==> config.mk <==
export PLATFORM = asap7
export DESIGN_NAME = step_engine_dda
export DESIGN_NICKNAME = d
export VERILOG_FILES = /design/src/rtl/step_engine_dda.sv
export SDC_FILE = /design/constraint.sdc
export NUM_CORES = 1
export LEC_CHECK = 0
export ABC_AREA = 1
export BUFFER_PORTS_ARGS = -buffer_cell BUFx2_ASAP7_75t_R
export CORE_MARGIN = 0.5
export CORE_UTILIZATION = 48
export CORNER = TC
export CTS_BUF_LIST = BUFx4_ASAP7_75t_R BUFx8_ASAP7_75t_R
export DETAILED_ROUTE_END_ITERATION = 7
export PLACE_DENSITY_LB_ADDON = 0.2
export RECOVER_POWER = 100
export SYNTH_ARGS = -nofsm -noshare
export SYNTH_HDL_FRONTEND = slang
export SYNTH_SLANG_ARGS = --single-unit
==> constraint.sdc <==
# times in ps, capacitances in fF
create_clock -name clk -period 670 [get_ports clk]
set_input_delay 100.5 -clock clk [delete_from_list [all_inputs] [get_ports clk]]
set_output_delay 100.5 -clock clk [all_outputs]
set_load 2 [all_outputs]
==> src/rtl/step_engine_dda.sv <==
// Multi-axis DDA step generator: takes one motion record per move and spreads each axis's
// steps evenly over the move's iterations. Define STEP_ENGINE_ABORT_EN to add abort/done_remaining.
module step_engine_dda #(
   parameter int MOTORS            = 8,
   parameter int COUNT_WIDTH       = 16,
   parameter int PERIOD_WIDTH      = 16,
   parameter int STEP_PULSE_CYCLES = 4,
   parameter int DIR_SETUP_CYCLES  = 2
) (
   input  logic                          clk,
   input  logic                          rst,
   input  logic                          rec_valid,
   output logic                          rec_ready,
   input  logic [COUNT_WIDTH-1:0]        rec_loops,
   input  logic [PERIOD_WIDTH-1:0]       rec_period,
   input  logic [MOTORS*COUNT_WIDTH-1:0] rec_steps,
   input  logic [MOTORS-1:0]             rec_dir,
`ifdef STEP_ENGINE_ABORT_EN
   input  logic                          abort,
   output logic [COUNT_WIDTH-1:0]        done_remaining,
`endif
   output logic [MOTORS-1:0]             step,
   output logic [MOTORS-1:0]             direction,
   output logic                          busy,
   output logic                          done
);

   localparam logic [1:0] S_IDLE  = 2'd0;
   localparam logic [1:0] S_SETUP = 2'd1;
   localparam logic [1:0] S_RUN   = 2'd2;
   localparam logic [1:0] S_DRAIN = 2'd3;

   localparam int SETUP_W = (DIR_SETUP_CYCLES > 1) ? $clog2(DIR_SETUP_CYCLES) : 1;
   localparam int PULSE_W = (STEP_PULSE_CYCLES > 1) ? $clog2(STEP_PULSE_CYCLES) : 1;
   localparam logic [SETUP_W-1:0]      SETUP_LOAD = SETUP_W'(DIR_SETUP_CYCLES - 1);
   localparam logic [PULSE_W-1:0]      PULSE_LOAD = PULSE_W'(STEP_PULSE_CYCLES - 1);
   // Shortest legal iteration: full pulse width plus at least one low cycle.
   localparam logic [PERIOD_WIDTH-1:0] MIN_PERIOD = PERIOD_WIDTH'(STEP_PULSE_CYCLES + 1);

   logic [1:0]              state;
   logic [SETUP_W-1:0]      setup_cnt;
   logic [PERIOD_WIDTH-1:0] period_cnt;
   logic [PERIOD_WIDTH-1:0] period_eff;
   logic [PULSE_W-1:0]      pulse_cnt;
   logic [COUNT_WIDTH-1:0]  loops_q;
   logic [COUNT_WIDTH-1:0]  loop_ctr;
   logic                    aborting;

   logic [COUNT_WIDTH-1:0]  steps_q    [MOTORS];
   logic [COUNT_WIDTH-1:0]  acc_q      [MOTORS];
   logic [COUNT_WIDTH-1:0]  acc_nxt    [MOTORS];
   logic [COUNT_WIDTH-1:0]  step_clamp [MOTORS];
   logic [COUNT_WIDTH:0]    sum_w      [MOTORS];
   logic [MOTORS-1:0]       fire;

   logic accept;
   logic abort_req;
   logic iter_due;

   assign accept = (state == S_IDLE) && rec_valid && rec_ready;
   assign busy   = (state != S_IDLE);

`ifdef STEP_ENGINE_ABORT_EN
   assign abort_req = abort && ((state == S_SETUP) || (state == S_RUN));
`else
   assign abort_req = 1'b0;
`endif

   assign iter_due = (state == S_RUN) && !abort_req && (period_cnt == '0);

   // Bresenham step decision per axis; acc < loops always, so the extra sum bit never overflows.
   always_comb begin
      // NOTE: every signal driven here gets a value on every path before use, so no latch is inferred.
      fire = '0;
      for (int i = 0; i < MOTORS; i++) begin
         step_clamp[i] = (rec_steps[i*COUNT_WIDTH +: COUNT_WIDTH] > rec_loops) ?
                         rec_loops : rec_steps[i*COUNT_WIDTH +: COUNT_WIDTH];
         sum_w[i]      = {1'b0, acc_q[i]} + {1'b0, steps_q[i]};
         acc_nxt[i]    = sum_w[i][COUNT_WIDTH-1:0];
         if (sum_w[i] >= {1'b0, loops_q}) begin
            fire[i]    = 1'b1;
            acc_nxt[i] = sum_w[i][COUNT_WIDTH-1:0] - loops_q;
         end
      end
   end

   always_ff @(posedge clk or negedge rst) begin
      if (!rst) begin
         // NOTE: these per-axis arrays are plain flop banks, not a RAM, so they take the async reset.
         for (int i = 0; i < MOTORS; i++) begin
            steps_q[i] <= '0;
            acc_q[i]   <= '0;
         end
      end else if (accept) begin
         for (int i = 0; i < MOTORS; i++) begin
            steps_q[i] <= step_clamp[i];
            acc_q[i]   <= rec_loops >> 1;
         end
      end else if (iter_due) begin
         for (int i = 0; i < MOTORS; i++) begin
            acc_q[i] <= acc_nxt[i];
         end
      end
   end

   // All axes step on the same iteration edge, so one shared width timer serves every pulse.
   always_ff @(posedge clk or negedge rst) begin
      if (!rst) begin
         // NOTE: sequential state uses non-blocking assignment so every flop samples pre-edge values.
         step      <= '0;
         pulse_cnt <= '0;
      end else if (iter_due) begin
         step      <= fire;
         pulse_cnt <= PULSE_LOAD;
      end else if (pulse_cnt != '0) begin
         pulse_cnt <= pulse_cnt - 1'b1;
      end else begin
         step <= '0;
      end
   end

   always_ff @(posedge clk or negedge rst) begin
      if (!rst) begin
         direction <= '0;
      end else if (accept) begin
         direction <= rec_dir;
      end
   end

   always_ff @(posedge clk or negedge rst) begin
      if (!rst) begin
         state      <= S_IDLE;
         rec_ready  <= 1'b0;
         done       <= 1'b0;
         setup_cnt  <= '0;
         period_cnt <= '0;
         period_eff <= '0;
         loops_q    <= '0;
         loop_ctr   <= '0;
         aborting   <= 1'b0;
`ifdef STEP_ENGINE_ABORT_EN
         done_remaining <= '0;
`endif
      end else begin
         done <= 1'b0;
         case (state)
            S_IDLE: begin
               rec_ready <= !accept;
               if (accept) begin
                  loops_q    <= rec_loops;
                  loop_ctr   <= rec_loops;
                  period_eff <= (rec_period < MIN_PERIOD) ? MIN_PERIOD : rec_period;
                  setup_cnt  <= SETUP_LOAD;
                  period_cnt <= '0;
                  aborting   <= 1'b0;
                  // An empty move skips direction setup and completes on the next edge.
                  state      <= (rec_loops == '0) ? S_DRAIN : S_SETUP;
               end
            end
            S_SETUP: begin
               if (abort_req) begin
                  aborting <= 1'b1;
                  state    <= S_DRAIN;
               end else if (setup_cnt == '0) begin
                  state <= S_RUN;
               end else begin
                  setup_cnt <= setup_cnt - 1'b1;
               end
            end
            S_RUN: begin
               if (abort_req) begin
                  aborting <= 1'b1;
                  state    <= S_DRAIN;
               end else if (period_cnt == '0) begin
                  loop_ctr   <= loop_ctr - 1'b1;
                  period_cnt <= period_eff - 1'b1;
                  if (loop_ctr == COUNT_WIDTH'(1)) begin
                     state <= S_DRAIN;
                  end
               end else begin
                  period_cnt <= period_cnt - 1'b1;
               end
            end
            default: begin
               // Normal moves wait out the last period; aborted moves only wait for the pulse to end.
               if (aborting ? (step == '0) : (period_cnt == '0)) begin
                  done      <= 1'b1;
                  rec_ready <= 1'b1;
                  state     <= S_IDLE;
`ifdef STEP_ENGINE_ABORT_EN
                  done_remaining <= loop_ctr;
`endif
               end else if (!aborting) begin
                  period_cnt <= period_cnt - 1'b1;
               end
            end
         endcase
      end
   end

endmodule

==> results.txt, run 1 <==
setup TNS: 0 ps
FP Rows: 133
FFs w/ async S/R, synth: 100%
Setup-failing EPs final: 0
WL/cell: 3.02 um
gpl congestion: 0.618
r2r startpoint: steps_q[49]
Worst Hold Launch: rec_period[14]
worst-path fanout max: 11
DRC: 0
R2R Path End: acc_q[63]
maximum clock path buffer count: 3
vias in the first global route: 42600
R2R setup slack: 30 ps
DR WL M4: 2490 um
H-tree levels: 2
antenna viol nets, final: 0
CTS Sinks: 343
status: complete, but fails checks
Worst Hold Class: in2reg
Mapped Area: 630 um^2
crit start category: flip-flop
grt M2 use: 38.0%
die area: 0.00139 mm^2
Max-slew headroom: -53.6%
Worst-Skew Late Latency: 98 ps
CTS root buf: BUFx8
Most used DFF post-synth: DFFASRHQNx1
M4 Use GR: 4.94%
synth warn: 1
cts bufs inserted: 48
Max Cap Viol: 0
Fmax: 1.56 GHz
Period minus WS final: 640 ps
synthesized flop and latch total: 343
Worst EP arrival: 727 ps
register area share after synthesis: 20.6%
hpwl dp: 14400 um
DP Area: 660 um^2
pin count of the biggest net entering global routing: 96
Storage cell area: 130 um^2
fin cells: 6274
DRT Pass-1 Iters: 5
Worst Tran Pin Value: 492 ps
DR WL M3: 9120 um
Crit. Startpoint: steps_q[49]
Hold EP: period_eff[14]
cells after synthesis: 5429
CP max stage delay: 111 ps
Avg Inst Size Synth: 0.116 um^2
highest-delay cell along the critical path: FAx1
vias per cell: 7.98
area growth from synthesis to layout: 6.82%
first-pass GRT wire length: 26800 um
Initial Util: 48.5%
post-route cell area: 673 um^2
Worst Skew: 9.95 ps
crit end category: flip-flop
GR Util M3: 32.5%
CP required: 757 ps
Setup Crit Path Kind: reg2reg
Routed M2 length: 6770 um
share of cells above drive strength 1: 20.1%
count of final hold-check violations: 0
port bufs: 189
CTS tree: built
gr usage total: 16.1%
Critical Path, Cell by Cell: INVx1 -> FAx1 -> FAx1 -> INVx1 -> FAx1 -> NOR2x1 -> OAI21x1 -> NAND2x1 -> AOI21x1 -> AOI21x1 -> OAI21x1 -> NAND2x2 -> INVx1 -> NOR2x1 -> AOI21x1 -> OAI21x1
Cells after DPL: 6184
CORE AREA: 0.00130 mm^2
First DRT Iteration DRCs: 812
Filler Cell Count: 7273
clk slew on worst S/H paths: 16 ps
worst reg2reg path depth: 16
final WL: 18900 um
num ports: 190
synth unique cells: 52
RSZ-0062 raised after global routing: no
Most Crowded Layer GR: M2
Max Slew Vio Count: 396
NumNets Final: 6107
crit share post-route: 95.5%
GRT Residual Overflow: 0
area of the multi-input gates: 444 um^2
via count: 50100
# diodes: 0
WHS Path Cells: 2
floorplan die width: 37.2 um
die height: 37.2 um
failing checks: max-slew violations
-- what timing repair did --
item	4_1_cts	5_1_grt
endpoints found under the hold margin	0	2
hold buffers	0	1
endpoints found under the setup margin	0	4
setup buffers	0	1
resized for setup	0	1
-- routing by layer --
metal	share of wire [%]	vias up
M7	0	-
M6	0.037	0
M5	2.9	6
M4	13	363
M3	48	3562
M2	36	28000
M1	-	18100
-- Yosys cell counts, drive strengths merged (9+ instances only) --
cell	number	share of area, %
AND2	170	2.4
AND3	82	1.1
AO21	333	4.6
AO22	43	0.90
AO221	9	0.21
AOI21	457	8.5
AOI211	19	0.53
AOI22	12	0.28
BUF	209	2.9
DFFASRHQN	343	21
FA	32	1.0
INV	834	5.9
MAJ	30	0.63
NAND2	583	8.3
NAND3	98	2.5
NOR2	829	12
NOR3	59	1.5
OA21	136	2.2
OA211	19	0.35
OAI21	571	11
OAI22	94	2.2
OR3	50	0.69
OR4	16	0.26
XNOR2	96	2.4
XOR2	272	6.9
-- worst max path at each step --
| stage | endpoint | slack (ps) | depth (start not counted) |
|---|---|---|---|
| floorplan | acc_q[107] | 93 | 18 |
| global placement | acc_q[103] | 15 | 17 |
| detailed placement | acc_q[103] | 13 | 17 |
| CTS | acc_q[96] | 7 | 17 |
| global route | acc_q[96] | 9 | 19 |
| finish | acc_q[63] | 30 | 16 |
-- cells by family after synthesis --
| logic type | Yosys count | synth area share, % |
|---|---|---|
| compound gates | 1696 | 30.4 |
| other cells | 1 | 0.00695 |
| flops | 343 | 20.6 |
| buf+inv | 1043 | 8.79 |
| fa+ha+maj | 62 | 1.66 |
| simple gates | 1916 | 29.1 |
| xor+xnor | 368 | 9.38 |
-- critical path: cells and delay by family (launching register included) --
kind | cells | cell delay (ps)
buffers and inverters | 3 | 89
AOI/OAI and AO/OA | 6 | 132
DFF | 1 | 67
and+or+nand+nor | 4 | 137
adders and majority gates | 3 | 200
-- state kept, by name, indices dropped and copies added (netlist names), 2 cells and up --
register,count
acc_q,128
steps_q,128
loop_ctr,16
loops_q,16
period_cnt,16
period_eff,16
direction,8
step,8
pulse_cnt,2
state,2
-- layout by cell type (no fill, tap or decap), types with 37 or more instances in the layout --
cell           n
OAI21x1      571
OA21x2       136
INVx2         37
OAI22x1       94
BUFx2        207
NOR3x1        59
TIEHIx1      343
XNOR2x2       96
AOI21x1      457
XOR2x2       269
NOR2x1       795
AO22x1        42
AO21x1       333
INVx1        806
NAND2x1      560
BUFx3         66
BUFx8         62
AND2x2       169
OR3x1         50
DFFASRHQNx1  343
NAND3x1       97
AND3x1        82
-- stage by stage --
stage          util (%)  setup WS (ps)  hold slack [ps]
5_1_grt            51.8           8.88             17.3
6_report           51.8           29.8             25.8
3_5_place_dp       50.9           12.8             58.8
3_3_place_gp       50.9           15.2             58.4
4_1_cts            51.9           6.91             5.07
2_1_floorplan         -           93.4             55.9
-- final cells by class --
cell class              instances  area share (%)
multi-input cells            4043            66.1
flip-flops and latches        343            19.3
inverters                     834            5.49
repair buffers                291            3.50
tie cells                     343            2.23
clock buffers                  71            1.75
well taps                     333            1.44
clock inverters                16           0.197
Power of run 1 is not shown: default switching activity piles up to over one toggle a cycle in this logic, so the estimate is an artifact.
==> run 2: changes to the inputs <==
--- a/config.mk
+++ b/config.mk
@@ -10,10 +10,11 @@
 export CORE_MARGIN = 0.5
 export CORE_UTILIZATION = 48
 export CORNER = TC
-export CTS_BUF_LIST = BUFx4_ASAP7_75t_R BUFx8_ASAP7_75t_R
+export CTS_BUF_LIST = BUFx16f_ASAP7_75t_R
 export DETAILED_ROUTE_END_ITERATION = 7
 export PLACE_DENSITY_LB_ADDON = 0.2
 export RECOVER_POWER = 100
+export SKIP_LAST_GASP = 1
 export SYNTH_ARGS = -nofsm -noshare
 export SYNTH_HDL_FRONTEND = slang
 export SYNTH_SLANG_ARGS = --single-unit
==> run 2 against run 1 <==
Against the previous run:
- the flow still finishes with violations (max-slew violations)
- count of clock-buffer cells in the layout shrank 47
- global-route usage is 0.11 points lower
- register-to-register slack got worse by 9.7 ps
- first-iteration DRC count increased by 4.6%
- sequential share of layout area is 0.074 points higher
- cell count is 0.70% lower
- hold slack better by 12 ps
- design area decreased by 0.38%
- non-clock buffer count decreased by 1
- largest cell class unchanged
==> results.txt, run 2 (synthesis gave the netlist of run 1 again) <==
Max Slew Vio Count: 388 (was 396)
die area: 0.00139 mm^2 (unchanged)
CP max stage delay: 88 ps (was 111 ps)
commonest cells after routing, fill and taps aside: 805 x INVx1, 796 x NOR2x1, 571 x OAI21x1 (was 806 x INVx1, 795 x NOR2x1, 571 x OAI21x1)
clk slew on worst S/H paths: 16 ps (about the same)
Post-CTS Setup Bufs: 0 (unchanged)
H-tree levels: 1 (was 2)
Worst Hold Launch: rec_period[9] (was rec_period[14])
Most Crowded Layer GR: M2 (unchanged)
r2r startpoint: steps_q[96] (was steps_q[49])
FP Rows: 133 (unchanged)
delay-heaviest family, CP: simple AND/OR/NAND/NOR gates (was adder cells)
DRC: 0 (unchanged)
share of cells above drive strength 1: 19.5% (was 20.1%)
num ports: 190 (unchanged)
vias per cell: 7.96 (was 7.98)
R2R setup slack: 20 ps (was 30 ps)
area growth from synthesis to layout: 6.42% (was 6.82%)
CTS tree: built (unchanged)
pin count of the biggest net entering global routing: 96 (unchanged)
Critical Path, Cell by Cell: NOR2x2 -> FAx1 -> INVx1 -> NAND2x2 -> AOI21x1 -> NAND2x1 -> NAND2x1 -> AOI21x1 -> NOR2x1 -> OAI21x1 -> NAND2x1 -> NOR2x2 -> AND2x2 -> NAND2x1 -> AOI21x1 -> NOR2x1 -> AO21x1 -> OAI21x1 (was INVx1 -> FAx1 -> FAx1 -> INVx1 -> FAx1 -> NOR2x1 -> OAI21x1 -> NAND2x1 -> AOI21x1 -> AOI21x1 -> OAI21x1 -> NAND2x2 -> INVx1 -> NOR2x1 -> AOI21x1 -> OAI21x1)
WL/cell: 3.03 um (was 3.02 um)
antenna viol nets, final: 0 (unchanged)
First DRT Iteration DRCs: 849 (was 812)
CTS Sinks: 343 (unchanged)
Worst-Skew Late Latency: 86 ps (was 98 ps)
Place WS: 12.8 ps (unchanged)
count of final hold-check violations: 0 (unchanged)
fin cells: 6230 (was 6274)
floorplan die width: 37.2 um (unchanged)
biggest regs: acc_q (128), steps_q (128) (unchanged)
WP buf/inv: 1 (was 3)
cell mode on critical path: NAND2x1
CP required: 734 ps (was 757 ps)
hpwl dp: 14400 um (unchanged)
crit end category: flip-flop (unchanged)
Worst EP arrival: 714 ps (was 727 ps)
Worst Tran Pin Value: 494 ps (was 492 ps)
GRT Residual Overflow: 0 (unchanged)
port bufs: 189 (unchanged)
die height: 37.2 um (unchanged)
CTS root buf: BUFx16f (was BUFx8)
Cells after DPL: 6184 (unchanged)
Period minus WS final: 650 ps (was 640 ps)
Initial Util: 48.5% (unchanged)
Worst Skew: 12.3 ps (was 9.95 ps)
Fmax: 1.54 GHz (was 1.56 GHz)
DRT Pass-1 Iters: 4 (was 5)
crit share post-route: 97.0% (was 95.5%)
Filler Cell Count: 7262 (was 7273)
via count: 49600 (was 50100)
first-pass GRT wire length: 26700 um (was 26800 um)
cts bufs inserted: 24 (was 48)
final worst slack: 20.1 ps (was 29.8 ps)
RSZ-0062 raised after global routing: yes (was no)
# diodes: 0 (unchanged)
status: complete, but fails checks (unchanged)
NumNets Final: 6082 (was 6107)
gr usage total: 16.0% (was 16.1%)
WHS Path Cells: 2 (unchanged)
highest-delay cell along the critical path: NOR2x1 (was FAx1)
crit start category: flip-flop (unchanged)
post-cts gate resize count: 0 (unchanged)
failing checks: max-slew violations (unchanged)
CORE AREA: 0.00130 mm^2 (unchanged)
final WL: 18900 um (about the same)
M4 Use GR: 4.78% (was 4.94%)
Worst Hold Class: in2reg (unchanged)
GR Util M3: 32.4% (was 32.5%)
Max Cap Viol: 0 (unchanged)
worst-path fanout max: 12 (was 11)
vias in the first global route: 42300 (was 42600)
Setup Crit Path Kind: reg2reg (unchanged)
maximum clock path buffer count: 3 (unchanged)
cts-stage hold buffer count: 0 (unchanged)
Max-slew headroom: -54.2% (was -53.6%)
grt M2 use: 37.9% (was 38.0%)
Crit. Startpoint: steps_q[96] (was steps_q[49])
CP Depth: 18 (was 16)
commonest non-fill, non-tap cell in the layout: INVx1 (unchanged)
gpl congestion: 0.618 (unchanged)
worst reg2reg path depth: 18 (was 16)
Setup-failing EPs final: 0 (unchanged)
[run 2: final timing paths]
path | to
max | acc_q[111]
min | period_eff[9]
max reg2reg | acc_q[111]
min reg2reg | setup_cnt
max in group asynchronous | acc_q[5]
min in group asynchronous | period_eff[7]
[run 2: layer usage]
| layer | routed length [um] | part of all wire (%) |
|---|---|---|
| M7 | 0 | 0 |
| M6 | 14 | 0.074 |
| M5 | 497 | 2.6 |
| M4 | 2470 | 13 |
| M3 | 9120 | 48 |
| M2 | 6760 | 36 |
[run 2: cell type report]
type | instances | area, um^2 | share of cell area [%]
clock inverters | 20 | 2.70 | 0.403
multi-input cells | 4043 | 444 | 66.3
clock buffers | 24 | 7.70 | 1.15
well taps | 333 | 9.71 | 1.45
inverters | 834 | 37.0 | 5.52
tie cells | 343 | 15.0 | 2.24
flip-flops and latches | 343 | 130 | 19.4
repair buffers | 290 | 23.6 | 3.53
[run 2: per-stage QoR]
step	hold slack [ps]	utilization (%)	TNS (ps)	instance area (um^2)
2_1_floorplan	55.9	-	0	645
3_3_place_gp	58.4	50.9	0	660
3_5_place_dp	58.8	50.9	0	660
4_1_cts	16.3	51.7	0	671
5_1_grt	31.8	51.7	-0.614	670
6_report	37.6	51.7	0	670
Power of run 2 is left out for the same reason.
==> run 3: changes to the inputs <==
==> constraint.sdc (replaced) <==
# times in ps, capacitances in fF
create_clock -name clk -period 535 [get_ports clk]
set_input_delay 80.25 -clock clk [delete_from_list [all_inputs] [get_ports clk]]
set_output_delay 80.25 -clock clk [all_outputs]
set_load 10 [all_outputs]
==> run 3 against run 2 <==
Against the previous run:
- the flow still finishes with violations (max-slew violations)
- routed wire length increased by 1.5%
- maximum frequency is 23% higher
- critical endpoint is now acc_q[3]
- global-route usage up 0.14 points
- highest routed layer unchanged
==> results.txt, run 3 (synthesis gave the netlist of run 1 again) <==
clk slew on worst S/H paths: 17 ps (was 16 ps)
setup TNS: 0 ps (unchanged)
CP required: 601 ps (was 734 ps)
CORE AREA: 0.00130 mm^2 (unchanged)
DRT Pass-1 Iters: 5 (was 4)
WL/cell: 2.92 um (was 3.03 um)
R2R setup slack: 7 ps (was 20 ps)
H-tree levels: 1 (unchanged)
FP Rows: 133 (unchanged)
worst reg2reg path depth: 20 (was 18)
# diodes: 0 (unchanged)
Period minus WS final: 528 ps (was 650 ps)
Setup Crit Path Kind: reg2reg (unchanged)
Worst-Skew Late Latency: 86 ps (about the same)
Most Crowded Layer GR: M2 (unchanged)
port bufs: 189 (unchanged)
biggest regs: acc_q (128), steps_q (128) (unchanged)
Worst EP arrival: 594 ps (was 714 ps)
gpl congestion: 0.629 (was 0.618)
count of final hold-check violations: 0 (unchanged)
GR Util M3: 34.3% (was 32.4%)
Fmax: 1.89 GHz (was 1.54 GHz)
cts bufs inserted: 24 (unchanged)
num ports: 190 (unchanged)
CTS tree: built (unchanged)
worst-path fanout max: 6 (was 12)
Initial Util: 48.5% (unchanged)
DP Area: 678 um^2 (was 660 um^2)
Max Cap Viol: 0 (unchanged)
status: complete, but fails checks (unchanged)
crit share post-route: 98.7% (was 97.0%)
failing checks: max-slew violations (unchanged)
Filler Cell Count: 7326 (was 7262)
hpwl dp: 15000 um (was 14400 um)
Place WS: -33.3 ps (was 12.8 ps)
grt M2 use: 36.5% (was 37.9%)
crit end category: flip-flop (unchanged)
maximum clock path buffer count: 3 (unchanged)
gr usage total: 16.1% (was 16.0%)
M4 Use GR: 5.20% (was 4.78%)
NumNets Final: 6401 (was 6082)
WHS Path Cells: 2 (unchanged)
DRC: 0 (unchanged)
post-route cell area: 701 um^2 (was 670 um^2)
floorplan die width: 37.2 um (unchanged)
vias in the first global route: 43600 (was 42300)
R2R Path End: acc_q[3] (was acc_q[111])
commonest non-fill, non-tap cell in the layout: INVx1 (unchanged)
Worst Skew: 11.8 ps (was 12.3 ps)
commonest cells after routing, fill and taps aside: 796 x INVx1, 782 x NOR2x1, 571 x OAI21x1 (was 805 x INVx1, 796 x NOR2x1, 571 x OAI21x1)
CTS root buf: BUFx16f (unchanged)
CTS Sinks: 343 (unchanged)
Worst Tran Pin Value: 463 ps (was 494 ps)
via count: 50900 (was 49600)
vias per cell: 7.78 (was 7.96)
first-pass GRT wire length: 27100 um (was 26700 um)
final worst slack: 6.97 ps (was 20.1 ps)
Max-slew headroom: -44.8% (was -54.2%)
Setup-failing EPs final: 0 (unchanged)
pin count of the biggest net entering global routing: 83 (was 96)
GRT Residual Overflow: 0 (unchanged)
crit start category: flip-flop (unchanged)
First DRT Iteration DRCs: 833 (was 849)
area growth from synthesis to layout: 11.4% (was 6.42%)
antenna viol nets, final: 0 (unchanged)
die height: 37.2 um (unchanged)
die area: 0.00139 mm^2 (unchanged)
final WL: 19100 um (was 18900 um)
RSZ-0062 raised after global routing: yes (unchanged)
share of cells above drive strength 1: 24.2% (was 19.5%)
Max Slew Vio Count: 239 (was 388)
r2r startpoint: steps_q[0] (was steps_q[96])
Worst Hold Launch: rec_period[14] (was rec_period[9])
Hold EP: period_eff[14] (was period_eff[9])
Worst Hold Class: in2reg (unchanged)
run 3: changes by cell type in the layout (fill, tap and decap cells not counted), moves of 13 or more:
cell and change:
BUFx6f +25, BUFx3 +277, NOR2x1 -14, BUFx2 +13, NOR2x2 +14
run 3: cell type report:
type	instances	area, um^2	area share [%]
Timing Repair Buffer	609	53.2	7.59
Multi-Input combinational cell	4043	446	63.6
Tie cell	343	15.0	2.14
Tap cell	333	9.71	1.38
Clock inverter	19	2.30	0.328
Sequential cell	343	130	18.5
Clock buffer	25	8.02	1.14
Inverter	834	37.1	5.29
run 3: how the worst max path moves through the flow:
stage | to | start
CTS | acc_q[3] | acc_q[5]
floorplan | acc_q[107] | acc_q[97]
global placement | acc_q[0] | acc_q[0]
global route | acc_q[3] | steps_q[0]
detailed placement | acc_q[2] | steps_q[0]
finish | acc_q[3] | steps_q[0]
run 3: metal layers:
metal | wire length [um] | part of all wire [%]
M2 | 6450 | 34
M3 | 9650 | 50
M4 | 2610 | 14
M5 | 418 | 2.2
M6 | 23 | 0.12
M7 | 0 | 0
run 3: metrics by stage:
step	util (%)	instances	hold WS, ps
after CTS	53.2	6422	1.92
after floorplan	-	5771	55.9
after detailed placement	52.2	6359	58.5
after global routing	54.1	6549	9.52
after global placement	52.2	6359	57.7
final	54.1	6549	16.9
run 3: worst max-delay path, stage by stage (launching register included):
cell and delay (ps):
DFFASRHQNx1 63, NOR2x1 23, FAx1 38, INVx1 23, BUFx3 23, BUFx3 18, NAND2x1 26, AOI21x1 28
NOR3x1 19, OAI21x1 23, NAND2x2 31, INVx1 14, NAND2x1 21, NOR2x1 19, NAND2x1 19, NAND2x1 20
NAND2x2 24, NAND2x2 15, BUFx6f 22, AND2x2 22, OAI21x1 12
run 3: repair_timing:
action                                  in CTS  in global routing
cloned                                       0                  1
setup buffers                               17                126
endpoints found under the setup margin      72                122
endpoints found under the hold margin       23                  0
gates resized for setup                      2                 29
pin swaps                                    9                 70
hold buffers                                 2                  0
Power of run 3 is left out for the same reason.
